**src/rtl/branch_predict_ctrl.sv**
```systemverilog
// Branch prediction controller: table init sweep, GHR-indexed lookup,
// in-flight FIFO, counter update on resolve and misprediction recovery.
//
// Ports:
//   clk, rst_n (sync, active-low)
//   pc_in, lookup_valid -> lookup_ready, predict_taken, RD_index
//   RD_count            : table read data for RD_index
//   resolve_valid, resolve_taken, flush
//   WR_en1/2, WR_index1/2, WR_count1/2 : registered table writes
//   mispredict, init_done
module branch_predict_ctrl #(
  parameter int INDEX_WIDTH = 8,
  parameter int CNT_W       = 2,
  parameter int FIFO_DEPTH  = 4
) (
  input  logic                   clk,
  input  logic                   rst_n,
  input  logic [31:0]            pc_in,
  input  logic                   lookup_valid,
  output logic                   lookup_ready,
  output logic                   predict_taken,
  output logic [INDEX_WIDTH-1:0] RD_index,
  input  logic [CNT_W-1:0]       RD_count,
  input  logic                   resolve_valid,
  input  logic                   resolve_taken,
  input  logic                   flush,
  output logic                   WR_en1,
  output logic                   WR_en2,
  output logic [INDEX_WIDTH-1:0] WR_index1,
  output logic [INDEX_WIDTH-1:0] WR_index2,
  output logic [CNT_W-1:0]       WR_count1,
  output logic [CNT_W-1:0]       WR_count2,
  output logic                   mispredict,
  output logic                   init_done
);

  localparam int IW = INDEX_WIDTH;
  localparam int PW = $clog2(FIFO_DEPTH);

  localparam logic [IW-1:0] IDX_ONE  = IW'(1);
  localparam logic [IW-1:0] IDX_TWO  = IW'(2);
  localparam logic [IW-1:0] IDX_LAST = IW'((2**IW) - 2);
  localparam logic [CNT_W-1:0] CNT_ONE = CNT_W'(1);
  localparam logic [CNT_W-1:0] CNT_MAX = '1;
  localparam logic [PW:0] OCC_FULL = (PW+1)'(FIFO_DEPTH);
  localparam logic [PW:0] OCC_ONE  = (PW+1)'(1);
  localparam logic [PW-1:0] PTR_ONE = PW'(1);

  typedef enum logic {INIT, RUN} state_e;

  state_e            state_q;
  logic [IW-1:0]     init_idx_q;
  logic [IW-1:0]     ghr_q, ghr_d;
  logic [PW-1:0]     rd_ptr_q, wr_ptr_q;
  logic [PW:0]       occ_q;

  logic [IW-1:0]     idx_mem  [FIFO_DEPTH];
  logic [CNT_W-1:0]  cnt_mem  [FIFO_DEPTH];
  logic              pred_mem [FIFO_DEPTH];
  logic [IW-1:0]     ghr_mem  [FIFO_DEPTH];

  logic              we1_q, we2_q, mis_q;
  logic [IW-1:0]     wi1_q, wi2_q;
  logic [CNT_W-1:0]  wc1_q, wc2_q, cnt_upd;

  logic run, full, empty, accept, pop, mis, clear, push;
  logic [IW-1:0]    h_idx, h_ghr;
  logic [CNT_W-1:0] h_cnt;
  logic             h_pred;

  logic unused_pc;
  assign unused_pc = ^{pc_in[31:IW+2], pc_in[1:0]};

  assign run   = (state_q == RUN);
  assign full  = (occ_q == OCC_FULL);
  assign empty = (occ_q == '0);

  assign RD_index      = pc_in[IW+1:2] ^ ghr_q;
  assign predict_taken = lookup_valid & RD_count[CNT_W-1];
  assign lookup_ready  = run & ~full;

  assign h_idx  = idx_mem[rd_ptr_q];
  assign h_cnt  = cnt_mem[rd_ptr_q];
  assign h_pred = pred_mem[rd_ptr_q];
  assign h_ghr  = ghr_mem[rd_ptr_q];

  assign accept = lookup_valid & lookup_ready;
  assign pop    = run & resolve_valid & ~empty;
  assign mis    = pop & (h_pred != resolve_taken);
  // Recovery empties the FIFO and drops any same-cycle push.
  assign clear  = run & (mis | flush);
  assign push   = accept & ~clear;

  always_comb begin
    cnt_upd = h_cnt;
    if (resolve_taken && h_cnt != CNT_MAX)
      cnt_upd = h_cnt + CNT_ONE;
    else if (!resolve_taken && h_cnt != '0)
      cnt_upd = h_cnt - CNT_ONE;
  end

  always_comb begin
    ghr_d = ghr_q;
    if (pop && (mis || flush))
      ghr_d = {h_ghr[IW-2:0], resolve_taken};
    else if (run && flush && !empty)
      ghr_d = h_ghr;
    else if (push)
      ghr_d = {ghr_q[IW-2:0], predict_taken};
  end

  always_ff @(posedge clk) begin
    if (push) begin
      idx_mem[wr_ptr_q]  <= RD_index;
      cnt_mem[wr_ptr_q]  <= RD_count;
      pred_mem[wr_ptr_q] <= predict_taken;
      ghr_mem[wr_ptr_q]  <= ghr_q;
    end
  end

  always_ff @(posedge clk) begin
    if (!rst_n) begin
      state_q    <= INIT;
      init_idx_q <= '0;
      ghr_q      <= '0;
      rd_ptr_q   <= '0;
      wr_ptr_q   <= '0;
      occ_q      <= '0;
      we1_q      <= 1'b0;
      we2_q      <= 1'b0;
      wi1_q      <= '0;
      wi2_q      <= '0;
      wc1_q      <= '0;
      wc2_q      <= '0;
      mis_q      <= 1'b0;
    end else if (state_q == INIT) begin
      we1_q      <= 1'b1;
      wi1_q      <= init_idx_q;
      wc1_q      <= CNT_ONE;
      we2_q      <= 1'b1;
      wi2_q      <= init_idx_q + IDX_ONE;
      wc2_q      <= CNT_ONE;
      mis_q      <= 1'b0;
      init_idx_q <= init_idx_q + IDX_TWO;
      if (init_idx_q == IDX_LAST)
        state_q <= RUN;
    end else begin
      we1_q <= pop;
      we2_q <= 1'b0;
      mis_q <= mis;
      if (pop) begin
        wi1_q <= h_idx;
        wc1_q <= cnt_upd;
      end
      ghr_q <= ghr_d;
      if (clear) begin
        rd_ptr_q <= '0;
        wr_ptr_q <= '0;
        occ_q    <= '0;
      end else begin
        if (pop)
          rd_ptr_q <= rd_ptr_q + PTR_ONE;
        if (push)
          wr_ptr_q <= wr_ptr_q + PTR_ONE;
        if (push && !pop)
          occ_q <= occ_q + OCC_ONE;
        else if (pop && !push)
          occ_q <= occ_q - OCC_ONE;
      end
    end
  end

  assign WR_en1     = we1_q;
  assign WR_en2     = we2_q;
  assign WR_index1  = wi1_q;
  assign WR_index2  = wi2_q;
  assign WR_count1  = wc1_q;
  assign WR_count2  = wc2_q;
  assign mispredict = mis_q;
  assign init_done  = run;

endmodule

```
**config.mk**
```make
export PLATFORM = asap7
export DESIGN_NAME = branch_predict_ctrl
export DESIGN_NICKNAME = d
export VERILOG_FILES = /design/src/rtl/branch_predict_ctrl.sv
export SDC_FILE = /design/constraint.sdc
export NUM_CORES = 1
export LEC_CHECK = 0
export BUFFER_PORTS_ARGS = -buffer_cell BUFx2_ASAP7_75t_R
export CAP_MARGIN = 15
export CORE_AREA = 1 1 19.8 20
export CORNER = TC
export CTS_CLUSTER_DIAMETER = 15
export DETAILED_ROUTE_END_ITERATION = 16
export DIE_AREA = 0 0 20.8 21
export PLACE_DENSITY = 0.41
export SLEW_MARGIN = 40
export SYNTH_ARGS = -nofsm -noshare
export SYNTH_HDL_FRONTEND = slang
export SYNTH_SLANG_ARGS = --single-unit
```
**constraint.sdc**
```tcl
# times in ps, capacitances in fF
create_clock -name clk -period 500 [get_ports clk]
set_input_delay 50 -clock clk [delete_from_list [all_inputs] [get_ports clk]]
set_output_delay 50 -clock clk [all_outputs]
set_load 1 [all_outputs]
```
### Yosys cells after proc, flatten, opt, wreduce, memory -nomap -nowiden

Memory sizes are Yosys's and may differ from the RTL's. A register that Yosys moved wholly into a read port is not among the register bits.
Index checks and enable logic that the tools add are counted.

| storage, ports and cells | value |
|---|---|
| register bits | 46 |
| RAM bits | 76 |
| bits of input ports | 40 |
| output and inout port bits | 34 |
| logic and storage cells | 97 |
| memories | 4 |

| operators by class | value |
|---|---|
| add/subtract/negate cells | 8 |
| equal/unequal tests | 5 |
| multiplexer cells | 30 |
| bitwise operators | 13 |
| reduce and logical (&&, ||, !) cells | 23 |

Memories:

| name | words | bits a word | rd ports | clocked after memory_dff | wr ports | line | RTL |
|---|---|---|---|---|---|---|---|
| ghr_mem | 4 | 8 | 1 | 1 | 1 | 60 | `logic [IW-1:0] ghr_mem [FIFO_DEPTH];` |
| idx_mem | 4 | 8 | 1 | 1 | 1 | 57 | `logic [IW-1:0] idx_mem [FIFO_DEPTH];` |
| cnt_mem | 4 | 2 | 1 | 1 | 1 | 58 | `logic [CNT_W-1:0] cnt_mem [FIFO_DEPTH];` |
| pred_mem | 4 | 1 | 1 | 1 | 1 | 59 | `logic pred_mem [FIFO_DEPTH];` |

Operators with widths:

| kind | count |
|---|---|
| $mux W8 | 5 |
| $mux W2 | 14 |
| $reduce_and A2 Y1 | 5 |
| $mux W3 | 3 |
| $add A8 B1 Y8 const B | 1 |
| $add A8 B2 Y8 const B | 1 |
| $and A1 B1 Y1 | 8 |
| $eq A8 B8 Y1 const B | 1 |
| $mux W1 | 8 |
| $xor A8 B8 Y8 | 1 |
| $logic_and A1 B1 Y1 | 7 |
| $add A2 B1 Y2 const B | 3 |
| $reduce_bool A2 Y1 | 3 |
| $reduce_bool A3 Y1 | 2 |
| $logic_not A1 Y1 | 4 |
| $add A3 B1 Y3 const B | 1 |
| $eq A3 B3 Y1 const B | 1 |
| $logic_not A3 Y1 | 1 |
| $not A1 Y1 | 3 |
| $sub A3 B1 Y3 const B | 1 |
| $ne A2 B1 Y1 const B | 1 |
| $ne A2 B2 Y1 const B | 1 |
| $sub A2 B1 Y2 const B | 1 |
| $logic_or A1 B1 Y1 | 1 |
| 2 further kinds | 2 |

### Depth between registers and ports, before layout

Gate-level depths: netlist of the first run.

| logic depth | value |
|---|---|
| depth in word-level cells | 13 |
| mapped depth | 10 |
| gate-level depth less buffers | 7 |

### Least setup slack after synthesis of the first run

OpenSTA, ideal clock, no wires.

| timing | value |
|---|---|
| kind | reg2reg |
| start | reg (tool-made name) |
| end | mem ghr_mem[1][7] in the netlist's numbering |
| library setup time | 18.1 ps |
| arrival time | 294.4 ps |
| data required time | 481.9 ps |
| setup slack | 187.5 ps |
| stages on the path, launching flop included | 11 |
| buffers on the path | 3 |
| period minus slack after synthesis | 312.5 ps |
| cells stage by stage | DFFHQNx1 -> BUFx6f -> AND2x2 -> AO21x2 -> AND3x1 -> OA31x2 -> OR4x1 -> BUFx6f -> BUFx6f -> NAND2x1 -> OA21x2 |

RTL lines:

| what | line |
|---|---|
| to (decl) | 60 |

==> results.json, run 1 <==
{
  "drc": 0,
  "status": "complete, no violations",
  "place.detailed.hpwl_mm": 1.26,
  "synth_top_cells_by_area": "DFFHQNx1 (41%), NAND2x1 (12%), OA21x2 (8.8%)",
  "grt_pass1_vias": 5194,
  "routed_wl_mm": 1.82,
  "start_util_pct": 24.4,
  "rsz0062_at_grt": "no",
  "worstSkewPairLatency_ps": 84,
  "synth_top_area_share_pct": 41.1,
  "placed_cells": 835,
  "grtUsageTotal_pct": 5.22,
  "fp-row-count": 70,
  "grt_max_degree": 39,
  "peakVddDrop_mv": 2.81,
  "avgSynthCellArea_um2": 0.128,
  "avgViaCountPerCell": 6.58,
  "globalplace.congestion": 0.543,
  "numCtsBuffers": 17,
  "drv_cap": 0,
  "wl_m4_um": 127,
  "synthXorXnorAreaFrac_pct": 2.22,
  "diodes": 0,
  "clkTransAtPathRegs_ps": 15,
  "setup_viol": 0,
  "m2Wirelength_um": 841,
  "vias": 5711,
  "powerDensity_nw_per_um2": 7360,
  "tightestPinTransition_ps": 134,
  "critPathKind": "reg2reg",
  "drtIter0Drc": 153,
  "ys_seq_area_share_pct": 41.1,
  "netlist_top_cells_count": "DFFHQNx1 (122), NAND2x1 (114), INVx1 (77)",
  "drt_pass1_iterations": 4,
  "synth_comb_area_leader": "compound AO/OA/AOI/OAI gates",
  "core_area_um2": 354,
  "cts_root_buf": "BUFx4",
  "ctsLongestPathBuffers": 2,
  "htree_num_levels": 4,
  "highest_layer": "M5",
  "tritoncts": "built",
  "ios": 74,
  "ant_nets": 0,
  "die_x_um": 20.8,
  "synth_area_um2": 86.5,
  "skew_ps": 5.96,
  "worstSetupStartpointType": "flop",
  "drive_above_1_share_pct": 39.1,
  "synth_warnings": 1,
  "worstPathArrival_ps": 456,
  "synthAdderAreaFrac_pct": 0.152,
  "finalCritPeriodShare_pct": 77.3,
  "area_growth_pct": 12.7,
  "die_area_um2": 437,
  "final-hold-violation-count": 0,
  "wl_per_cell_um": 2.10,
  "die_h_um": 21,
  "synthCells": 678,
  "cts.sinks": 122,
  "holdCritPathClass": "in2reg",
  "grt_pass1_wl_mm": 2.82,
  "clock.fmax_mhz": 2590,
  "grt-ovfl-total": 0,
  "synth-simple-area-share_pct": 22.5,
  "wl_m3_um": 825,
  "utilization_pct": 27.5,
  "ys.flop_type": "DFFHQNx1",
  "critPathRequiredTime_ps": 570,
  "yosys.area.top_type": "DFFHQNx1",
  "leakage_nw": 102,
  "min_period_ps": 387,
  "port_buffers": 48,
  "setup_tns_ps": 0,
  "end_kind": "flop",
  "crit_fanout": 32,
  "synthArstFlopShare_pct": 0,
  "synth_most_common_cell": "DFFHQNx1",
  "maxSlewHeadroom_pct": 58.1,
  "nNetsFinal": 755,
  "yosys_register_bits": 122,
  "drv_slew": 0,
  "instances_no_fill": 868,
  "syn_nets": 718,
  "synth_cell_types": 33,
  "synth_compound_area_share_pct": 24.6
}
## path summary, 6_finish.rpt
kind,startpoint,to,slack (ps),cells past startpoint
hold reg to reg,pred_mem[0],pred_mem[0],52,1
setup / recovery,flop,idx_mem[3][3],113,9
setup reg to reg,flop,idx_mem[3][3],113,9
hold / removal,resolve_valid,WR_index1[0],11,3
## per-layer routing
metal,global-route usage [%],up-vias
M7,0,-
M6,0,0
M5,1.11,0
M4,1.85,31
M3,9.70,225
M2,12.8,3144
M1,-,2311
## state kept, by name, summed over array words and instances, names as in the netlist, 2 cells and up, named ones only
register	count
WR_count1	2
WR_index1	8
WR_index2	8
cnt_mem	8
ghr_mem	32
ghr_q	8
idx_mem	32
init_idx_q	7
occ_q	3
pred_mem	4
rd_ptr_q	2
wr_ptr_q	2
## cell type report
class / count / area [µm²]
repair buffers: 64 / 5.44
tie cells: 1 / 0.0437
inverters: 79 / 3.51
fillers: 1603 / 257
well taps: 140 / 4.08
clock buffers: 27 / 5.58
multi-input cells: 430 / 42.8
clock inverters: 5 / 0.437
flip-flops and latches: 122 / 35.6
## cell families (layout without fill, tap and decap cells)
family / count (synthesis) / after routing
AO/OA/AOI/OAI: 201 / 201
XOR/XNOR: 12 / 12
adder cells (fa/ha/maj): 1 / 1
buffers and inverters: 125 / 175
flip-flops: 122 / 122
other: 1 / 1
AND/OR/NAND/NOR: 216 / 216
## cell usage in the layout (no fill, tap or decap), types with 2 or more instances in the layout
cell type  instances
AND2x2            24
AND3x1            16
AND4x1             2
AO21x1            47
AOI21x1            3
BUFx10            18
BUFx12f            2
BUFx2             51
BUFx24             3
BUFx3             11
BUFx4f             3
DFFHQNx1         121
INVx1             77
INVx3              5
NAND2x1          114
NAND3x1            3
NOR2x1            19
NOR3x1             2
OA211x2           57
OA21x2            75
OAI21x1           14
OR2x2             12
OR3x1             16
OR4x1              7
XNOR2x2           10
XOR2x2             2
## worst max-delay path, stage by stage, from the launching register on
cell,delay [ps]
DFFHQNx1,55
BUFx3,44
OR2x2,34
AO211x2,24
OAI21x1,15
OA31x2,33
OR4x1,65
BUFx6f,44
NAND2x1,21
OA21x2,24
## power by group
group	leakage, nW	internal [mW]	switching, mW
combinational	66.1	0.0264	0.0192
sequential	26.6	0.303	0.00686
clock	8.85	0.235	0.127
total	102	0.565	0.153
## through the flow
stage	worst slack (ps)	instance area (µm²)	total power, mW	hold WS [ps]
global route	101	97.5	0.736	7.08
CTS	114	97.5	0.724	7.47
global placement	115	90.6	0.364	51.4
floorplan	188	86.5	0.356	50.0
detailed placement	114	91.4	0.365	52.1
finish	113	97.5	0.718	10.8
## timing repair
action | 4_1_cts | 5_1_grt
setup buffers | 0 | 0
hold buffers | 1 | 0
endpoints found under the hold margin | 4 | 0
gates resized for setup | 0 | 0
Power figures use the tool's default switching activity.
==> inputs of run 2 (changes only) <==
clock period = 390 ps   (was 500 ps; I/O delays follow)
==> run 2 against run 1 <==
  * Hold slack got worse by 4.2 ps
  * Clock skew increased by 0.30 ps
  * Sequential power increased by 28%
  * Final cell count increased by 0.35%
==> results.json, run 2 (same netlist as run 1, synthesis figures left out) <==
{
  "drtIter0Drc": 153,
  "cts_root_buf": "BUFx4",
  "start_util_pct": 24.4,
  "grt-ovfl-total": 0,
  "rsz0062_at_grt": "no",
  "place.detailed.hpwl_mm": 1.28,
  "htree_num_levels": 4,
  "powerDensity_nw_per_um2": 9340,
  "tightestPinTransition_ps": 135,
  "reg_top3": "ghr_mem: 32 flops, idx_mem: 32 flops",
  "hold_start": "resolve_taken",
  "setup_tns_ps": 0,
  "dpl_cell_area_um2": 91.0,
  "fp-row-count": 70,
  "globalplace.congestion": 0.535,
  "maxSlewHeadroom_pct": 57.8,
  "clock.fmax_mhz": 2790,
  "multiInputGateArea_um2": 42.8,
  "critPathKind": "reg2reg",
  "worstPathArrival_ps": 434,
  "dp_slack_ps": 34.3,
  "reg2reg_from": "occ_q[1]",
  "diodes": 0,
  "holdCritPathClass": "in2reg",
  "vias": 5686,
  "hold_depth": 2,
  "net-switching-power_mw": 0.206,
  "end_kind": "flop",
  "rrSetupSlack_ps": 32,
  "nFillCells": 1603,
  "ios": 74,
  "core_area_um2": 354,
  "layout_commonest_cell": "DFFHQNx1",
  "grt_pass1_wl_mm": 2.86,
  "nNetsFinal": 758,
  "min_to": "ghr_q[0]",
  "peakVddDrop_mv": 2.91,
  "pwr-share-comb_pct": 6.5,
  "area_growth_pct": 12.4,
  "grt_max_degree": 39,
  "grt_pass1_vias": 5391,
  "die_h_um": 21,
  "routed_wl_mm": 1.85,
  "critPathRequiredTime_ps": 465,
  "ant_nets": 0,
  "crit_fanout": 8,
  "whs_ps": 6.64,
  "ctsLongestPathBuffers": 2,
  "status": "complete, no violations",
  "drv_cap": 0,
  "p_int_mw": 0.702,
  "tritoncts": "built",
  "worstSetupStartpointType": "flop",
  "swShare_pct": 22.7,
  "drc": 0,
  "cts.sinks": 122,
  "skew_ps": 6.26,
  "pwr-share-clk_pct": 49.7,
  "final-hold-violation-count": 0,
  "numCtsBuffers": 17,
  "wl_per_cell_um": 2.12,
  "grtUsageTotal_pct": 5.29,
  "power_mw": 0.908,
  "drt_pass1_iterations": 4,
  "setup_viol": 0,
  "leakage_nw": 99.8,
  "die_x_um": 20.8,
  "layout_setup_ws_ps": 31.6,
  "drive_above_1_share_pct": 39.4,
  "final_cell_area_um2": 97.2,
  "worstSkewPairLatency_ps": 84,
  "r2r-end": "ghr_q[0]",
  "ff_latch_area_um2": 35.6,
  "port_buffers": 48,
  "avgViaCountPerCell": 6.53,
  "p_seq_share_pct": 43.8,
  "reg2reg_depth": 8,
  "clkTransAtPathRegs_ps": 15,
  "final_cell_mix": "DFFHQNx1 (121), NAND2x1 (114), INVx1 (77)",
  "min_period_ps": 358,
  "cts_setup_buffers": 0,
  "finalCritPeriodShare_pct": 91.9,
  "die_area_um2": 437,
  "drv_slew": 0
}
==> run 2: through the flow <==
| step | std cells | utilization, % |
|---|---|---|
| floorplan | 678 | - |
| global placement | 836 | 25.7 |
| detailed placement | 836 | 25.7 |
| CTS | 871 | 27.5 |
| global route | 871 | 27.5 |
| finish | 871 | 27.5 |
==> run 2: area by class of cell <==
type,count,share of cell area [%]
clock buffer,23,5.13
tie,1,0.0450
clock inverter,9,1.08
tap,140,4.20
timing repair buffer,67,5.32
sequential,122,36.6
inverter,79,3.61
multi-input combinational,430,44.0
==> run 2: critical path, cell delays in order (launching register included) <==
cell      delay [ps]
DFFHQNx1          83
NAND2x1           24
OA211x2           43
NAND2x1           32
BUFx3             36
NAND2x2           18
OA211x2           46
OR3x1             28
OA211x2           35
==> run 2: power groups by stage <==
stage	clock (mW)	combinational, mW	sequential, mW
after CTS	0.457	0.0597	0.398
after global routing	0.470	0.0625	0.398
after floorplan	0	0.0479	0.408
final	0.452	0.0590	0.398
after global placement	0	0.0583	0.409
after detailed placement	0	0.0588	0.409
==> run 2: worst max path at each step <==
| stage | startpoint | endpoint | cells past startpoint |
|---|---|---|---|
| 2_1_floorplan | flop | ghr_mem[1][7] | 10 |
| 3_3_place_gp | flop | idx_mem[3][6] | 8 |
| 3_5_place_dp | flop | idx_mem[3][6] | 8 |
| 4_1_cts | flop | idx_mem[3][6] | 8 |
| 5_1_grt | flop | idx_mem[3][6] | 8 |
| 6_report | occ_q[1] | ghr_q[0] | 8 |
==> run 2: layer usage <==
metal	global-route usage [%]	wire, µm	up-vias
M7	0	0	-
M6	0	0	0
M5	1.29	35	0
M4	1.77	116	38
M3	10.3	865	194
M2	12.4	831	3137
M1	-	-	2317
==> run 2: repair_timing <==
| action | in CTS | in global routing |
|---|---|---|
| gates resized for setup | 0 | 0 |
| hold buffers | 3 | 0 |
| endpoints found under the hold margin | 5 | 0 |
==> inputs of run 3 (changes only) <==
clock period = 420 ps   (was 390 ps; I/O delays follow)
==> run 3 against run 2 <==
  * Routed wire length is 0.70% higher
  * Highest routed layer unchanged
  * Critical path type unchanged
  * Register-to-register slack better by 28 ps
  * Largest cell class unchanged
  * Sequential share of layout area is 0.20 points higher
  * Power is 7.4% lower
  * Global-route usage hardly changed
==> results.json, run 3 (same netlist as run 1, synthesis figures left out) <==
{
  "status": "complete, no violations",
  "ios": 74,
  "grt_pass1_wl_mm": 2.89,
  "hold_depth": 3,
  "m2_usage_pct": 12.8,
  "rrSetupSlack_ps": 60,
  "critPathRequiredTime_ps": 489,
  "min_period_ps": 360,
  "critPathKind": "reg2reg",
  "skew_ps": 5.21,
  "hold_start": "RD_count[0]",
  "fp-row-count": 70,
  "reg2reg_depth": 7,
  "worstSkewPairLatency_ps": 84,
  "die_x_um": 20.8,
  "area_growth_pct": 11.8,
  "powerDensity_nw_per_um2": 8690,
  "avgViaCountPerCell": 6.54,
  "drc": 0,
  "min_to": "cnt_mem[0][0]",
  "vias": 5667,
  "wl_per_cell_um": 2.15,
  "drive_above_1_share_pct": 39.1,
  "final-hold-violation-count": 0,
  "clkTransAtPathRegs_ps": 15,
  "m2Wirelength_um": 851,
  "die_h_um": 21,
  "utilization_pct": 27.3,
  "placed_cells": 833,
  "finalCritPeriodShare_pct": 85.8,
  "drv_cap": 0,
  "routed_wl_mm": 1.86,
  "grt_pass1_vias": 5385,
  "clock.fmax_mhz": 2780,
  "maxSlewHeadroom_pct": 59.1,
  "p_int_mw": 0.659,
  "p_seq_share_pct": 44.0,
  "tritoncts": "built",
  "cts.sinks": 122,
  "drtIter0Drc": 136,
  "die_area_um2": 437,
  "reg2reg_from": "occ_q[0]",
  "core_area_um2": 354,
  "cts_root_buf": "BUFx4",
  "peakVddDrop_mv": 3.19,
  "setup_tns_ps": 0,
  "worstPathArrival_ps": 429,
  "ant_nets": 0,
  "grt_max_degree": 66,
  "setup_viol": 0,
  "r2r-end": "ghr_mem[3][4]",
  "wl_m4_um": 109,
  "wl_m3_um": 862,
  "net-switching-power_mw": 0.181,
  "port_buffers": 48,
  "start_util_pct": 24.4,
  "place.detailed.hpwl_mm": 1.27,
  "pwr-share-clk_pct": 49.6,
  "worstSetupStartpointType": "flop",
  "nNetsFinal": 754,
  "busiest_layer": "M2",
  "globalplace.congestion": 0.527,
  "instances_no_fill": 867,
  "holdCritPathClass": "in2reg",
  "swShare_pct": 21.6,
  "final_cell_mix": "DFFHQNx1 (121), NAND2x1 (114), INVx1 (77)",
  "grt-ovfl-total": 0,
  "diodes": 0,
  "end_kind": "flop",
  "leakage_nw": 99.2,
  "drt_pass1_iterations": 4,
  "ctsLongestPathBuffers": 2,
  "drv_slew": 0,
  "cts_setup_buffers": 0,
  "pwr-share-comb_pct": 6.5,
  "rsz0062_at_grt": "no",
  "tightestPinTransition_ps": 131,
  "layout_commonest_cell": "DFFHQNx1",
  "grtUsageTotal_pct": 5.33,
  "m4_usage_pct": 1.67,
  "crit_fanout": 22,
  "use_m3_pct": 10.2,
  "numCtsBuffers": 17,
  "reg_top3": "ghr_mem: 32 flops, idx_mem: 32 flops",
  "htree_num_levels": 4
}
## run 3: metrics by stage
| step | hold WS (ps) | worst slack (ps) | cell area [µm²] | total power [mW] |
|---|---|---|---|---|
| 6_report | 3.26 | 59.8 | 96.7 | 0.841 |
| 2_1_floorplan | 50.0 | 108 | 86.5 | 0.424 |
| 3_5_place_dp | 52.4 | 64.7 | 90.8 | 0.434 |
| 3_3_place_gp | 52.0 | 62.6 | 90.8 | 0.434 |
| 5_1_grt | 0.593 | 41.6 | 96.7 | 0.861 |
| 4_1_cts | 1.40 | 65.6 | 96.7 | 0.847 |
## run 3: final cells by class
type | instances | area (µm²)
flip-flops and latches | 122 | 35.6
tie cells | 1 | 0.0437
fillers | 1635 | 257
well taps | 140 | 4.08
clock buffers | 26 | 5.28
repair buffers | 63 | 4.90
inverters | 79 | 3.51
multi-input cells | 430 | 42.8
clock inverters | 6 | 0.510
## run 3: per-layer routing
layer,up-vias,part of all wire (%)
M1,2309,-
M7,-,0
M2,3129,46
M3,196,46
M4,33,5.9
M5,0,2.1
M6,0,0
## run 3: what timing repair did
| item | CTS | global route |
|---|---|---|
| hold endpoints to repair | 5 | 0 |
| hold buffers | 2 | 0 |
| gates resized for setup | 0 | 0 |
## run 3: worst max path at each step
stage	from	cells past startpoint	slack, ps	end
after floorplan	flop	10	108	ghr_mem[1][7]
after global placement	occ_q[0]	7	63	idx_mem[3][6]
after detailed placement	occ_q[0]	7	65	ghr_mem[3][4]
after CTS	occ_q[1]	7	66	ghr_q[6]
after global routing	occ_q[0]	7	42	ghr_mem[3][4]
final	occ_q[0]	7	60	ghr_mem[3][4]
## run 3: power by group through the flow
stage / Sequential [mW] / Clock [mW] / Combinational (mW)
3_5_place_dp: 0.380 / 0 / 0.0544
4_1_cts: 0.370 / 0.422 / 0.0550
6_report: 0.369 / 0.417 / 0.0543
2_1_floorplan: 0.379 / 0 / 0.0445
5_1_grt: 0.370 / 0.433 / 0.0579
3_3_place_gp: 0.380 / 0 / 0.0541
## run 3: worst max-delay path: stages, from the launching register on
cell      delay, ps
DFFHQNx1         80
NAND2x1          34
OA211x2          38
NAND2x1          40
OR4x1            52
BUFx3            41
NAND2x1          22
OA21x2           24
